===== src/rtl/core_pkg.sv =====
// Shared definitions for the 16-bit RISC core front end: default widths,
// reset PC, opcode field position and the fetch entry record.
package core_pkg;

    localparam int DEF_ADDR_W = 16;
    localparam int DEF_DATA_W = 16;
    localparam logic [DEF_ADDR_W-1:0] DEF_RESET_PC = 16'h0000;

    localparam int OPC_MSB = 15;
    localparam int OPC_LSB = 12;

    typedef struct packed {
        logic [DEF_DATA_W-1:0] instr;
        logic [DEF_ADDR_W-1:0] pc;
    } fetch_entry_t;

    function automatic logic [3:0] opcode_of(input logic [DEF_DATA_W-1:0] instr);
        return instr[OPC_MSB:OPC_LSB];
    endfunction

    // Counters stick at all-ones instead of wrapping back to zero.
    function automatic logic [15:0] sat_inc16(input logic [15:0] value, input logic en);
        logic [15:0] res;
        if (en && (value != 16'hFFFF)) begin
            res = value + 16'd1;
        end else begin
            res = value;
        end
        return res;
    endfunction

endpackage


===== src/rtl/ifu_fifo.sv =====
// Synchronous FIFO of fetch entries with flush; head is read combinationally
// from registered storage. DEPTH must be a power of two.
module ifu_fifo
    import core_pkg::*;
#(
    parameter int DEPTH = 2,
    localparam int PTR_W = $clog2(DEPTH),
    localparam int CNT_W = $clog2(DEPTH) + 1
)(
    input  logic             clk,
    input  logic             rst,
    input  logic             flush,
    input  logic             push,
    input  fetch_entry_t     push_data,
    input  logic             pop,
    output fetch_entry_t     head,
    output logic             empty,
    output logic             full,
    output logic [CNT_W-1:0] count
);

    fetch_entry_t     mem_r [DEPTH];
    logic [PTR_W-1:0] wr_ptr_r;
    logic [PTR_W-1:0] rd_ptr_r;
    logic [CNT_W-1:0] count_r;
    logic             do_push_s;
    logic             do_pop_s;

    assign empty = (count_r == CNT_W'(0));
    assign full  = (count_r == CNT_W'(DEPTH));
    assign count = count_r;
    assign head  = mem_r[rd_ptr_r];

    // Qualify push/pop: flush discards both; a full FIFO takes a push only alongside a pop.
    always_comb begin
        do_push_s = 1'b0;
        do_pop_s  = 1'b0;
        if (flush) begin
            do_push_s = 1'b0;
            do_pop_s  = 1'b0;
        end else begin
            do_pop_s  = pop && !empty;
            do_push_s = push && (!full || do_pop_s);
        end
    end

    // Pointer and occupancy state.
    always_ff @(posedge clk) begin
        if (rst || flush) begin
            wr_ptr_r <= {PTR_W{1'b0}};
            rd_ptr_r <= {PTR_W{1'b0}};
            count_r  <= {CNT_W{1'b0}};
        end else begin
            if (do_push_s) begin
                wr_ptr_r <= wr_ptr_r + PTR_W'(1);
            end
            if (do_pop_s) begin
                rd_ptr_r <= rd_ptr_r + PTR_W'(1);
            end
            case ({do_push_s, do_pop_s})
                2'b10:   count_r <= count_r + CNT_W'(1);
                2'b01:   count_r <= count_r - CNT_W'(1);
                default: count_r <= count_r;
            endcase
        end
    end

    // Entry storage; contents are don't-care until written, so no reset.
    always_ff @(posedge clk) begin
        if (do_push_s) begin
            mem_r[wr_ptr_r] <= push_data;
        end
    end

    ifu_fifo_chk #(.DEPTH(DEPTH)) u_chk (
        .clk   (clk),
        .rst   (rst),
        .flush (flush),
        .push  (push),
        .pop   (pop),
        .full  (full),
        .empty (empty),
        .count (count_r)
    );

endmodule


===== src/rtl/ifu_fifo_chk.sv =====
// Protocol checker for ifu_fifo: flags overflow, underflow and an
// out-of-range occupancy count.
module ifu_fifo_chk #(
    parameter int DEPTH = 2,
    localparam int CNT_W = $clog2(DEPTH) + 1
)(
    input logic             clk,
    input logic             rst,
    input logic             flush,
    input logic             push,
    input logic             pop,
    input logic             full,
    input logic             empty,
    input logic [CNT_W-1:0] count
);

    a_no_overflow: assert property (@(posedge clk) disable iff (rst)
        !(!flush && push && full && !pop));

    a_no_underflow: assert property (@(posedge clk) disable iff (rst)
        !(!flush && pop && empty));

    a_count_range: assert property (@(posedge clk) disable iff (rst)
        count <= CNT_W'(DEPTH));

endmodule


===== src/rtl/instr_fetch_unit.sv =====
// Instruction fetch stage: owns the fetch PC, issues in-order memory requests
// under a credit limit and buffers returned words. Optional IFU_PERF_CNT_EN adds perf counters.
module instr_fetch_unit
    import core_pkg::*;
#(
    parameter int                ADDR_W   = DEF_ADDR_W,
    parameter int                DATA_W   = DEF_DATA_W,
    parameter logic [ADDR_W-1:0] RESET_PC = DEF_RESET_PC,
    parameter int                DEPTH    = 2,
    localparam int               CNT_W    = $clog2(DEPTH) + 1
)(
    input  logic              clk,
    input  logic              rst,
    output logic              imem_req_valid,
    input  logic              imem_req_ready,
    output logic [ADDR_W-1:0] imem_req_addr,
    input  logic              imem_rsp_valid,
    input  logic [DATA_W-1:0] imem_rsp_data,
    input  logic              redirect_valid,
    input  logic [ADDR_W-1:0] redirect_pc,
    output logic              out_valid,
    input  logic              out_ready,
    output logic [DATA_W-1:0] out_instr,
    output logic [ADDR_W-1:0] out_pc,
    output logic [3:0]        out_opcode
`ifdef IFU_PERF_CNT_EN
    ,
    output logic [15:0]       perf_instr_cnt,
    output logic [15:0]       perf_flush_cnt,
    output logic [15:0]       perf_stall_cnt
`endif
);

    logic [ADDR_W-1:0] fetch_pc_r;
    logic [CNT_W-1:0]  outstanding_r;
    logic [CNT_W-1:0]  discard_r;

    logic [ADDR_W-1:0] redirect_pc_even_s;
    logic              pop_s;
    logic [CNT_W:0]    credit_used_s;
    logic              req_valid_s;
    logic              accept_s;
    logic              rsp_keep_s;

    fetch_entry_t      data_push_s;
    fetch_entry_t      data_head_s;
    logic              data_empty_s;
    logic              data_full_s;
    logic [CNT_W-1:0]  data_count_s;

    fetch_entry_t      pcq_push_s;
    fetch_entry_t      pcq_head_s;
    logic              pcq_empty_s;
    logic              pcq_full_s;
    logic [CNT_W-1:0]  pcq_count_s;

    assign redirect_pc_even_s = {redirect_pc[ADDR_W-1:1], 1'b0};
    assign pop_s              = !data_empty_s && out_ready && !redirect_valid;

    // A slot being popped this cycle is already free, which keeps zero-wait
    // memory streaming at one instruction per cycle with only two entries.
    assign credit_used_s = {1'b0, data_count_s} + {1'b0, outstanding_r}
                         - {{CNT_W{1'b0}}, pop_s};
    assign req_valid_s   = !rst && !redirect_valid && (credit_used_s < (CNT_W+1)'(DEPTH));
    assign accept_s      = req_valid_s && imem_req_ready;
    assign rsp_keep_s    = imem_rsp_valid && (discard_r == CNT_W'(0)) && !redirect_valid;

    assign imem_req_valid = req_valid_s;
    assign imem_req_addr  = fetch_pc_r;

    // Build the entries pushed into the data FIFO and the request PC queue.
    always_comb begin
        data_push_s       = '{instr: {DEF_DATA_W{1'b0}}, pc: {DEF_ADDR_W{1'b0}}};
        pcq_push_s        = '{instr: {DEF_DATA_W{1'b0}}, pc: {DEF_ADDR_W{1'b0}}};
        data_push_s.instr = imem_rsp_data;
        data_push_s.pc    = pcq_head_s.pc;
        pcq_push_s.pc     = fetch_pc_r;
    end

    // Fetch PC, in-flight request count and the count of words to drop after a redirect.
    always_ff @(posedge clk) begin
        if (rst) begin
            fetch_pc_r    <= RESET_PC;
            outstanding_r <= {CNT_W{1'b0}};
            discard_r     <= {CNT_W{1'b0}};
        end else begin
            if (redirect_valid) begin
                fetch_pc_r <= redirect_pc_even_s;
            end else if (accept_s) begin
                fetch_pc_r <= fetch_pc_r + ADDR_W'(2);
            end else begin
                fetch_pc_r <= fetch_pc_r;
            end

            case ({accept_s, imem_rsp_valid})
                2'b10:   outstanding_r <= outstanding_r + CNT_W'(1);
                2'b01:   outstanding_r <= outstanding_r - CNT_W'(1);
                default: outstanding_r <= outstanding_r;
            endcase

            // A response landing in the redirect cycle is already gone, so it is not counted.
            if (redirect_valid) begin
                discard_r <= outstanding_r - {{(CNT_W-1){1'b0}}, imem_rsp_valid};
            end else if (imem_rsp_valid && (discard_r != CNT_W'(0))) begin
                discard_r <= discard_r - CNT_W'(1);
            end else begin
                discard_r <= discard_r;
            end
        end
    end

    ifu_fifo #(.DEPTH(DEPTH)) u_data_fifo (
        .clk       (clk),
        .rst       (rst),
        .flush     (redirect_valid),
        .push      (rsp_keep_s),
        .push_data (data_push_s),
        .pop       (pop_s),
        .head      (data_head_s),
        .empty     (data_empty_s),
        .full      (data_full_s),
        .count     (data_count_s)
    );

    // Request PCs stay queued across redirects so every response, kept or
    // dropped, retires exactly one entry in order.
    ifu_fifo #(.DEPTH(DEPTH)) u_pc_queue (
        .clk       (clk),
        .rst       (rst),
        .flush     (1'b0),
        .push      (accept_s),
        .push_data (pcq_push_s),
        .pop       (imem_rsp_valid),
        .head      (pcq_head_s),
        .empty     (pcq_empty_s),
        .full      (pcq_full_s),
        .count     (pcq_count_s)
    );

    assign out_valid  = !data_empty_s;
    assign out_instr  = data_head_s.instr;
    assign out_pc     = data_head_s.pc;
    assign out_opcode = opcode_of(data_head_s.instr);

    logic unused_s;
    assign unused_s = ^{redirect_pc[0], pcq_head_s.instr, pcq_empty_s, pcq_full_s,
                        pcq_count_s, data_full_s};

`ifdef IFU_PERF_CNT_EN
    logic [15:0] perf_instr_r;
    logic [15:0] perf_flush_r;
    logic [15:0] perf_stall_r;

    // Saturating event counters for delivered instructions, redirects and starved cycles.
    always_ff @(posedge clk) begin
        if (rst) begin
            perf_instr_r <= 16'h0000;
            perf_flush_r <= 16'h0000;
            perf_stall_r <= 16'h0000;
        end else begin
            perf_instr_r <= sat_inc16(perf_instr_r, pop_s);
            perf_flush_r <= sat_inc16(perf_flush_r, redirect_valid);
            perf_stall_r <= sat_inc16(perf_stall_r, out_ready && data_empty_s);
        end
    end

    assign perf_instr_cnt = perf_instr_r;
    assign perf_flush_cnt = perf_flush_r;
    assign perf_stall_cnt = perf_stall_r;
`endif

endmodule


===== config.mk =====
export PLATFORM = asap7
export DESIGN_NAME = instr_fetch_unit
export DESIGN_NICKNAME = d
export VERILOG_FILES = /design/src/rtl/core_pkg.sv /design/src/rtl/ifu_fifo.sv /design/src/rtl/ifu_fifo_chk.sv /design/src/rtl/instr_fetch_unit.sv
export SDC_FILE = /design/constraint.sdc
export NUM_CORES = 1
export LEC_CHECK = 0
export BUFFER_PORTS_ARGS = -buffer_cell BUFx4_ASAP7_75t_R
export CORE_ASPECT_RATIO = 0.7
export CORE_MARGIN = 1
export CORE_UTILIZATION = 33
export CORNER = TC
export DETAILED_ROUTE_END_ITERATION = 10
export PLACE_DENSITY_LB_ADDON = 0.12
export SETUP_SLACK_MARGIN = 40.0
export SLEW_MARGIN = 40
export SYNTH_ARGS = -nofsm -noshare
export SYNTH_HDL_FRONTEND = slang
export SYNTH_SLANG_ARGS = --single-unit

===== constraint.sdc =====
# times in ps, capacitances in fF
create_clock -name clk -period 370 [get_ports clk]
set_input_delay 55.5 -clock clk [delete_from_list [all_inputs] [get_ports clk]]
set_output_delay 55.5 -clock clk [all_outputs]
set_load 5 [all_outputs]

==> results of run 1 <==
-- cell usage in the layout (no fill, tap or decap) --
| cell | n |
|---|---|
| DFFHQNx1 | 120 |
| BUFx4 | 89 |
| INVx1 | 79 |
| OA21x2 | 73 |
| AO21x1 | 71 |
| NAND2x1 | 70 |
| NOR2x1 | 57 |
| AND3x1 | 31 |
| BUFx2 | 23 |
| AOI21x1 | 22 |
| OR3x1 | 18 |
| BUFx10 | 18 |
| OAI21x1 | 16 |
| BUFx3 | 16 |
| AND4x1 | 15 |
| AND2x2 | 10 |
| OR4x1 | 10 |
| BUFx6f | 10 |
| AO32x1 | 8 |
| OA211x2 | 7 |
| AO221x1 | 7 |
| OR5x1 | 4 |
| AND5x1 | 4 |
| BUFx4f | 4 |
| OR2x2 | 3 |
| OA31x2 | 2 |
| AO31x2 | 2 |
| XNOR2x2 | 2 |
| NOR3x1 | 2 |
| NAND3x1 | 2 |
| NAND2x2 | 2 |
| TIELOx1 | 2 |
| AND3x2 | 1 |
| XOR2x2 | 1 |
| XNOR2x1 | 1 |
| DFFHQNx2 | 1 |
| INVx3 | 1 |
-- where the power goes --
part	internal (mW)	switching, mW	total (mW)
clock network	0.244	0.151	0.395
registers	0.551	0.0705	0.621
logic	0.229	0.199	0.427
-- sequential cells by signal, indices dropped and copies added (netlist names), named ones only --
register,count
u_pc_queue.rd_ptr_r,1
u_pc_queue.mem_r,30
u_data_fifo.mem_r,62
u_data_fifo.rd_ptr_r,1
u_pc_queue.wr_ptr_r,1
u_data_fifo.count,2
outstanding_r,2
u_pc_queue.count,2
discard_r,2
imem_req_addr,15
u_data_fifo.wr_ptr_r,1
-- worst max path at each step --
stage | cells past startpoint | slack (ps) | endpoint
after floorplan | 8 | 75 | u_pc_queue.mem_r[1][9]$_DFFE_PP_
after global placement | 6 | 33 | u_pc_queue.mem_r[1][11]$_DFFE_PP_
after detailed placement | 6 | 31 | u_pc_queue.mem_r[1][12]$_DFFE_PP_
after CTS | 4 | 40 | imem_req_valid
after global routing | 5 | 32 | out_instr[14]
final | 4 | 45 | imem_req_valid
-- cells by family (layout without fill, tap and decap cells) --
family | count (synthesis) | in the layout
simple gates | 229 | 229
other cells | 1 | 2
flops | 121 | 121
buf+inv | 138 | 240
xor+xnor | 4 | 4
compound gates | 208 | 208
-- worst max-delay path, stage by stage, from the launching register on --
cell and delay [ps]:
DFFHQNx1 54, BUFx3 30, AND3x2 36, OA31x2 33
BUFx4 32
-- routing by layer --
layer  vias to the layer above  GRT usage, %  wire, um
M2                        3432          16.1       817
M3                         272          12.7       832
M7                           -             0         0
M4                          78          2.68       129
M1                        2532             -         -
M6                           0             0         0
M5                           0          2.26        71
-- cell type report --
| class | count | area share, % |
|---|---|---|
| multi-input combinational | 441 | 42.2 |
| sequential | 121 | 34.3 |
| timing repair buffer | 132 | 12.8 |
| clock buffer | 28 | 4.47 |
| inverter | 79 | 3.35 |
| tap | 98 | 2.77 |
| tie | 2 | 0.0849 |
| clock inverter | 1 | 0.0708 |
-- repair_timing --
item	in CTS	in global routing
pin swaps	0	0
resized for setup	0	5
hold buffers	14	4
setup endpoints to repair	29	62
setup buffers	2	2
hold endpoints to repair	23	7
==> impl_metrics.csv, run 1 <==
group,metric,value,unit
yosys,synth_seq_area_share,40.7,%
yosys,synth.ff_latch_count,121,
place,dpl_cell_area,96.4,um^2
floorplanning,core_outline_area,256,um^2
critical_path,r2r_end,"imem_req_addr[15]$_SDFFE_PP0P_",
grt,grt_max_degree,33,
finish,final_cell_area,103,um^2
yosys,main_combinational_cell_family_by_area_after_synthesis,"compound AO/OA/AOI/OAI gates",
min_path,hp-start,"redirect_pc[2]",
yosys,synth_compound_gate_area_share,25.1,%
clock_network,cts_inserted_buffers,17,
power,p_leak,91.1,nW
sta,slew_headroom,63.2,%
yosys,ys_types,30,
routing,wirelength,1.85,mm
critical_path,r2r_start,"imem_req_addr[3]$_SDFFE_PP0P_",
min_path,hold_class,"primary input to flop",
yosys,synth_async_sr_flop_share,0,%
routing,drcViolationCount,0,
floorplanning,io-pin-count,92,
grt,globalRoute.totalOverflow,0,
critical_path,crit_path_max_fanout,8,
sta,fin_skew,5.17,ps
yosys,netlist.area_leader.share,40.7,%
critical_path,timing.critical_path.arrival,269,ps
sta,timing.setup.tns,0,ps
yosys,post_synth_fa_ha_maj_area_fraction,0,%
sta,finalCritPeriodShare,87.8,%
clock_network,cts_root_buf,"BUFx4",
min_path,min_delay_path_depth,2,
yosys,post_synth.cell_area_avg,0.124,um^2
grt,grt_pass1_wl,2.92,mm
critical_path,startpoint,"u_data_fifo.count[1]$_SDFFE_PP0P_",
yosys,synth_common_cells,"DFFHQNx1, INVx1, OA21x2, NAND2x1, AO21x1",
yosys,synth_xor_xnor_area_share,0.757,%
sta,final_period_demand_of_the_worst_path,325,ps
critical_path,worstSetupEndpointType,"output pin",
floorplanning,floorplan.die_area,332,um^2
finish,ff_latch_area,35.3,um^2
critical_path,worst-r2r-cell-count,5,
finish,insertedDiodeCount,0,
yosys,syn_area,86.7,um^2
routing,detail_route.vias_per_cell,7.00,
sta,hold_slack,7.03,ps
routing,drtIter0Drc,109,
finish,finalNetCount,832,
finish,layout-drive-gt1-share,33.0,%
place,gp_congestion,0.579,
routing,detail-route-antenna-nets,0,
finish,multiInputGateArea,43.5,um^2
yosys,yosys_warning_total,1,
yosys,synthDominantAreaCellType,"DFFHQNx1",
critical_path,setup.worst_path.start_class,"flop",
sta,final_critical_path_setup_slack,45.2,ps
clock_network,cts.clk_slew.worst_paths,14,ps
finish,flow.area_growth_from_synthesis,18.9,%
grt,first_global_vias,5983,
clock_network,cts.htree.levels,4,
place,dpl_worst_slack,30.9,ps
routing,detailroute.via_count,6314,
yosys,synth_ff_type,"DFFHQNx1",
sta,drv_slew,0,
status,run_status,"complete, no violations",
yosys,synthMostInstantiatedCell,"DFFHQNx1",
sta,finalSetupViolCount,0,
power,p_per_area,14000,mW/mm^2
floorplanning,die-width,21.4,um
clock_network,clock_tree_from_tritoncts,"done",
yosys,ys_top_cells_by_area,"DFFHQNx1, OA21x2, NAND2x1",
sta,final-hold-violation-count,0,
clock_network,clk-insertion-delay-late,83,ps
routing,detail_route.wl_per_cell,2.05,um
sta,rsz_0062_raised_after_global_routing,"yes",
critical_path,crit_required,315,ps
job,max-cap-violations,0,
place,dp_hpwl,1.35,mm
clock_network,clockBufferDepth,2,
sta,clock.fmax,3080,MHz
critical_path,r2r_slack,55,ps
place,port_buffers,88,
power,total_power,1.44,mW
floorplanning,initial_core_util,33.9,%
finish,final_util,40.3,%
routing,dr.pass1.iters,4,
min_path,hold_path_end,"imem_req_addr[2]$_SDFFE_PP0P_",
yosys,yosys.area_share.simple,24.1,%
critical_path,timing.setup.critical_path_class,"flop to output pin",
sta,timing_worst_slew_pin_value,118,ps
finish,nFillCells,1267,
clock_network,clock-sinks,121,
power,vdd.ir_drop.worst,0.00370,V
floorplanning,chipHeight,15.6,um
floorplanning,rows,49,
place,place_inst,851,
finish,non_filler_cells_in_the_finished_layout,902,
yosys,synthCells,701,
grt,grt_use_total,6.88,%
(Power assumes the default switching activity.)
==> inputs of run 2 (changes only) <==
Settings changed: CELL_PAD_IN_SITES_DETAIL_PLACEMENT set to 1, CELL_PAD_IN_SITES_GLOBAL_PLACEMENT set to 1.
==> impl_metrics.csv, run 2 (synthesized netlist as in run 1, its figures left out) <==
group,metric,value,unit
power,p_per_area,14000,mW/mm^2
sta,clock.fmax,3080,MHz
sta,timing.setup.tns,0,ps
power,power.net_switching,0.424,mW
sta,hold_slack,8.19,ps
critical_path,timing.critical_path.arrival,269,ps
sta,drv_slew,0,
power,vdd.ir_drop.worst,0.00327,V
sta,finalSetupViolCount,0,
critical_path,worstPathCellList,"BUFx6f, BUFx12f, NAND2x1, OA21x2, BUFx4",
critical_path,crit_required,315,ps
finish,insertedDiodeCount,0,
grt,groute.layer.m2.usage,16.2,%
clock_network,cts.htree.levels,4,
finish,largest_reg_flops,62,
grt,grt_max_degree,63,
power,p_leak,93.2,nW
grt,first_global_vias,6480,
power,int_power,1.03,mW
clock_network,clk-insertion-delay-late,83,ps
critical_path,setup.worst_path.start_class,"flop",
status,run_status,"complete, no violations",
grt,grt_use_total,7.33,%
power,pwr-share-clk,27.1,%
routing,detailroute.via_count,6324,
sta,slew_headroom,51.8,%
routing,dr.pass1.iters,4,
grt,grt_util_m4,2.62,%
grt,grt-busiest-layer,"M2",
place,dpl_cell_area,95.8,um^2
sta,final-hold-violation-count,0,
power,comb_pwr_share,29.8,%
finish,flow.area_growth_from_synthesis,20.0,%
critical_path,crit_path_max_fanout,22,
finish,mostFrequentLayoutCells,"DFFHQNx1, BUFx4, INVx1",
floorplanning,rows,49,
finish,leading_cell_type_in_the_layout_fill_and_taps_excluded,"DFFHQNx1",
clock_network,clockBufferDepth,2,
critical_path,slowest_stage,"DFFHQNx2",
clock_network,cts.clk_slew.worst_paths,14,ps
finish,nFillCells,1528,
routing,detail-route-antenna-nets,0,
place,port_buffers,88,
routing,wirelength,1.98,mm
grt,m3_track_demand_over_resource_in_global_routing,14.5,%
floorplanning,die-width,21.4,um
place,gp_congestion,0.523,
place,dp_hpwl,1.40,mm
critical_path,timing.setup.critical_path_class,"flop to output pin",
min_path,hold_class,"primary input to flop",
critical_path,crit_path_max_incr_delay,59,ps
floorplanning,io-pin-count,92,
floorplanning,floorplan.die_area,332,um^2
finish,top_register,"u_data_fifo.mem_r",
routing,drcViolationCount,0,
sta,final_period_demand_of_the_worst_path,324,ps
critical_path,critPathTopFamily,"buffers and inverters",
grt,globalRoute.totalOverflow,0,
sta,timing_worst_slew_pin_value,154,ps
grt,grt_pass1_wl,3.13,mm
finish,final_util,40.7,%
routing,detail_route.wl_per_cell,2.20,um
floorplanning,initial_core_util,33.9,%
sta,finalCritPeriodShare,87.6,%
clock_network,clock_tree_from_tritoncts,"done",
clock_network,cts_root_buf,"BUFx4",
finish,final_cell_area,104,um^2
clock_network,clock-sinks,121,
clock_network,cts_inserted_buffers,17,
power,power.switching_fraction,29.2,%
finish,layout-drive-gt1-share,33.9,%
floorplanning,core_outline_area,256,um^2
sta,fin_skew,4.68,ps
routing,drtIter0Drc,134,
power,part_of_the_power_in_registers,43.0,%
critical_path,worstSetupEndpointType,"output pin",
floorplanning,chipHeight,15.6,um
critical_path,critical_path_buf_inv_count,3,
routing,detail_route.vias_per_cell,7.03,
finish,finalNetCount,830,
job,max-cap-violations,0,
sta,rsz_0062_raised_after_global_routing,"yes",
run 2: final timing paths:
path                                                          from                            endpoint  slack [ps]  cells past startpoint
worst min register to register  u_data_fifo.mem_r[0][10]$_DFFE_PP_  u_data_fifo.mem_r[0][10]$_DFFE_PP_          53                      1
worst min-delay path                                redirect_pc[2]       imem_req_addr[2]$_SDFFE_PP0P_           8                      2
worst max-delay path                                          flop                        out_instr[5]          46                      5
worst max register to register   u_data_fifo.count[1]$_SDFFE_PP0P_       imem_req_addr[3]$_SDFFE_PP0P_          54                      6
run 2: metal layers:
layer / wire, um / vias up / part of all wire, %
M6: 0 / 0 / 0
M1: - / 2528 / -
M5: 69 / 0 / 3.5
M7: 0 / - / 0
M3: 942 / 216 / 48
M4: 112 / 71 / 5.7
M2: 854 / 3509 / 43
run 2: area by class of cell:
cell class	count	area [um^2]	area share (%)
clock buffers	28	4.61	4.43
multi-input cells	441	44.0	42.4
tie cells	2	0.0875	0.0841
well taps	98	2.86	2.75
inverters	79	3.46	3.32
clock inverters	1	0.0729	0.0701
flip-flops and latches	121	35.3	33.9
repair buffers	130	13.6	13.1
run 2: power by group through the flow:
stage / logic [mW] / clock network [mW] / registers [mW]
floorplan: 0.340 / 0 / 0.624
global placement: 0.422 / 0 / 0.631
detailed placement: 0.428 / 0 / 0.634
CTS: 0.433 / 0.401 / 0.622
global route: 0.456 / 0.416 / 0.631
finish: 0.433 / 0.394 / 0.625
run 2: worst reg2reg max path: cells and delay by family (launching register included):
family | cells | stage delay (ps)
simple gates | 3 | 107
compound gates | 2 | 85
flops | 1 | 61
buf+inv | 1 | 49
run 2: metrics by stage:
stage | power, mW | setup WS [ps] | cells
floorplan | 0.964 | 75.1 | 702
global placement | 1.05 | 22.0 | 847
detailed placement | 1.06 | 19.8 | 847
CTS | 1.46 | 39.6 | 896
global route | 1.50 | 32.3 | 900
finish | 1.45 | 45.8 | 900
run 2: timing repair:
action	in CTS	in global routing
hold buffers	18	0
setup buffers	2	1
gates cloned	0	3
resized for setup	5	28
pin swaps	0	1
setup endpoints to repair	21	60
hold endpoints to repair	34	0
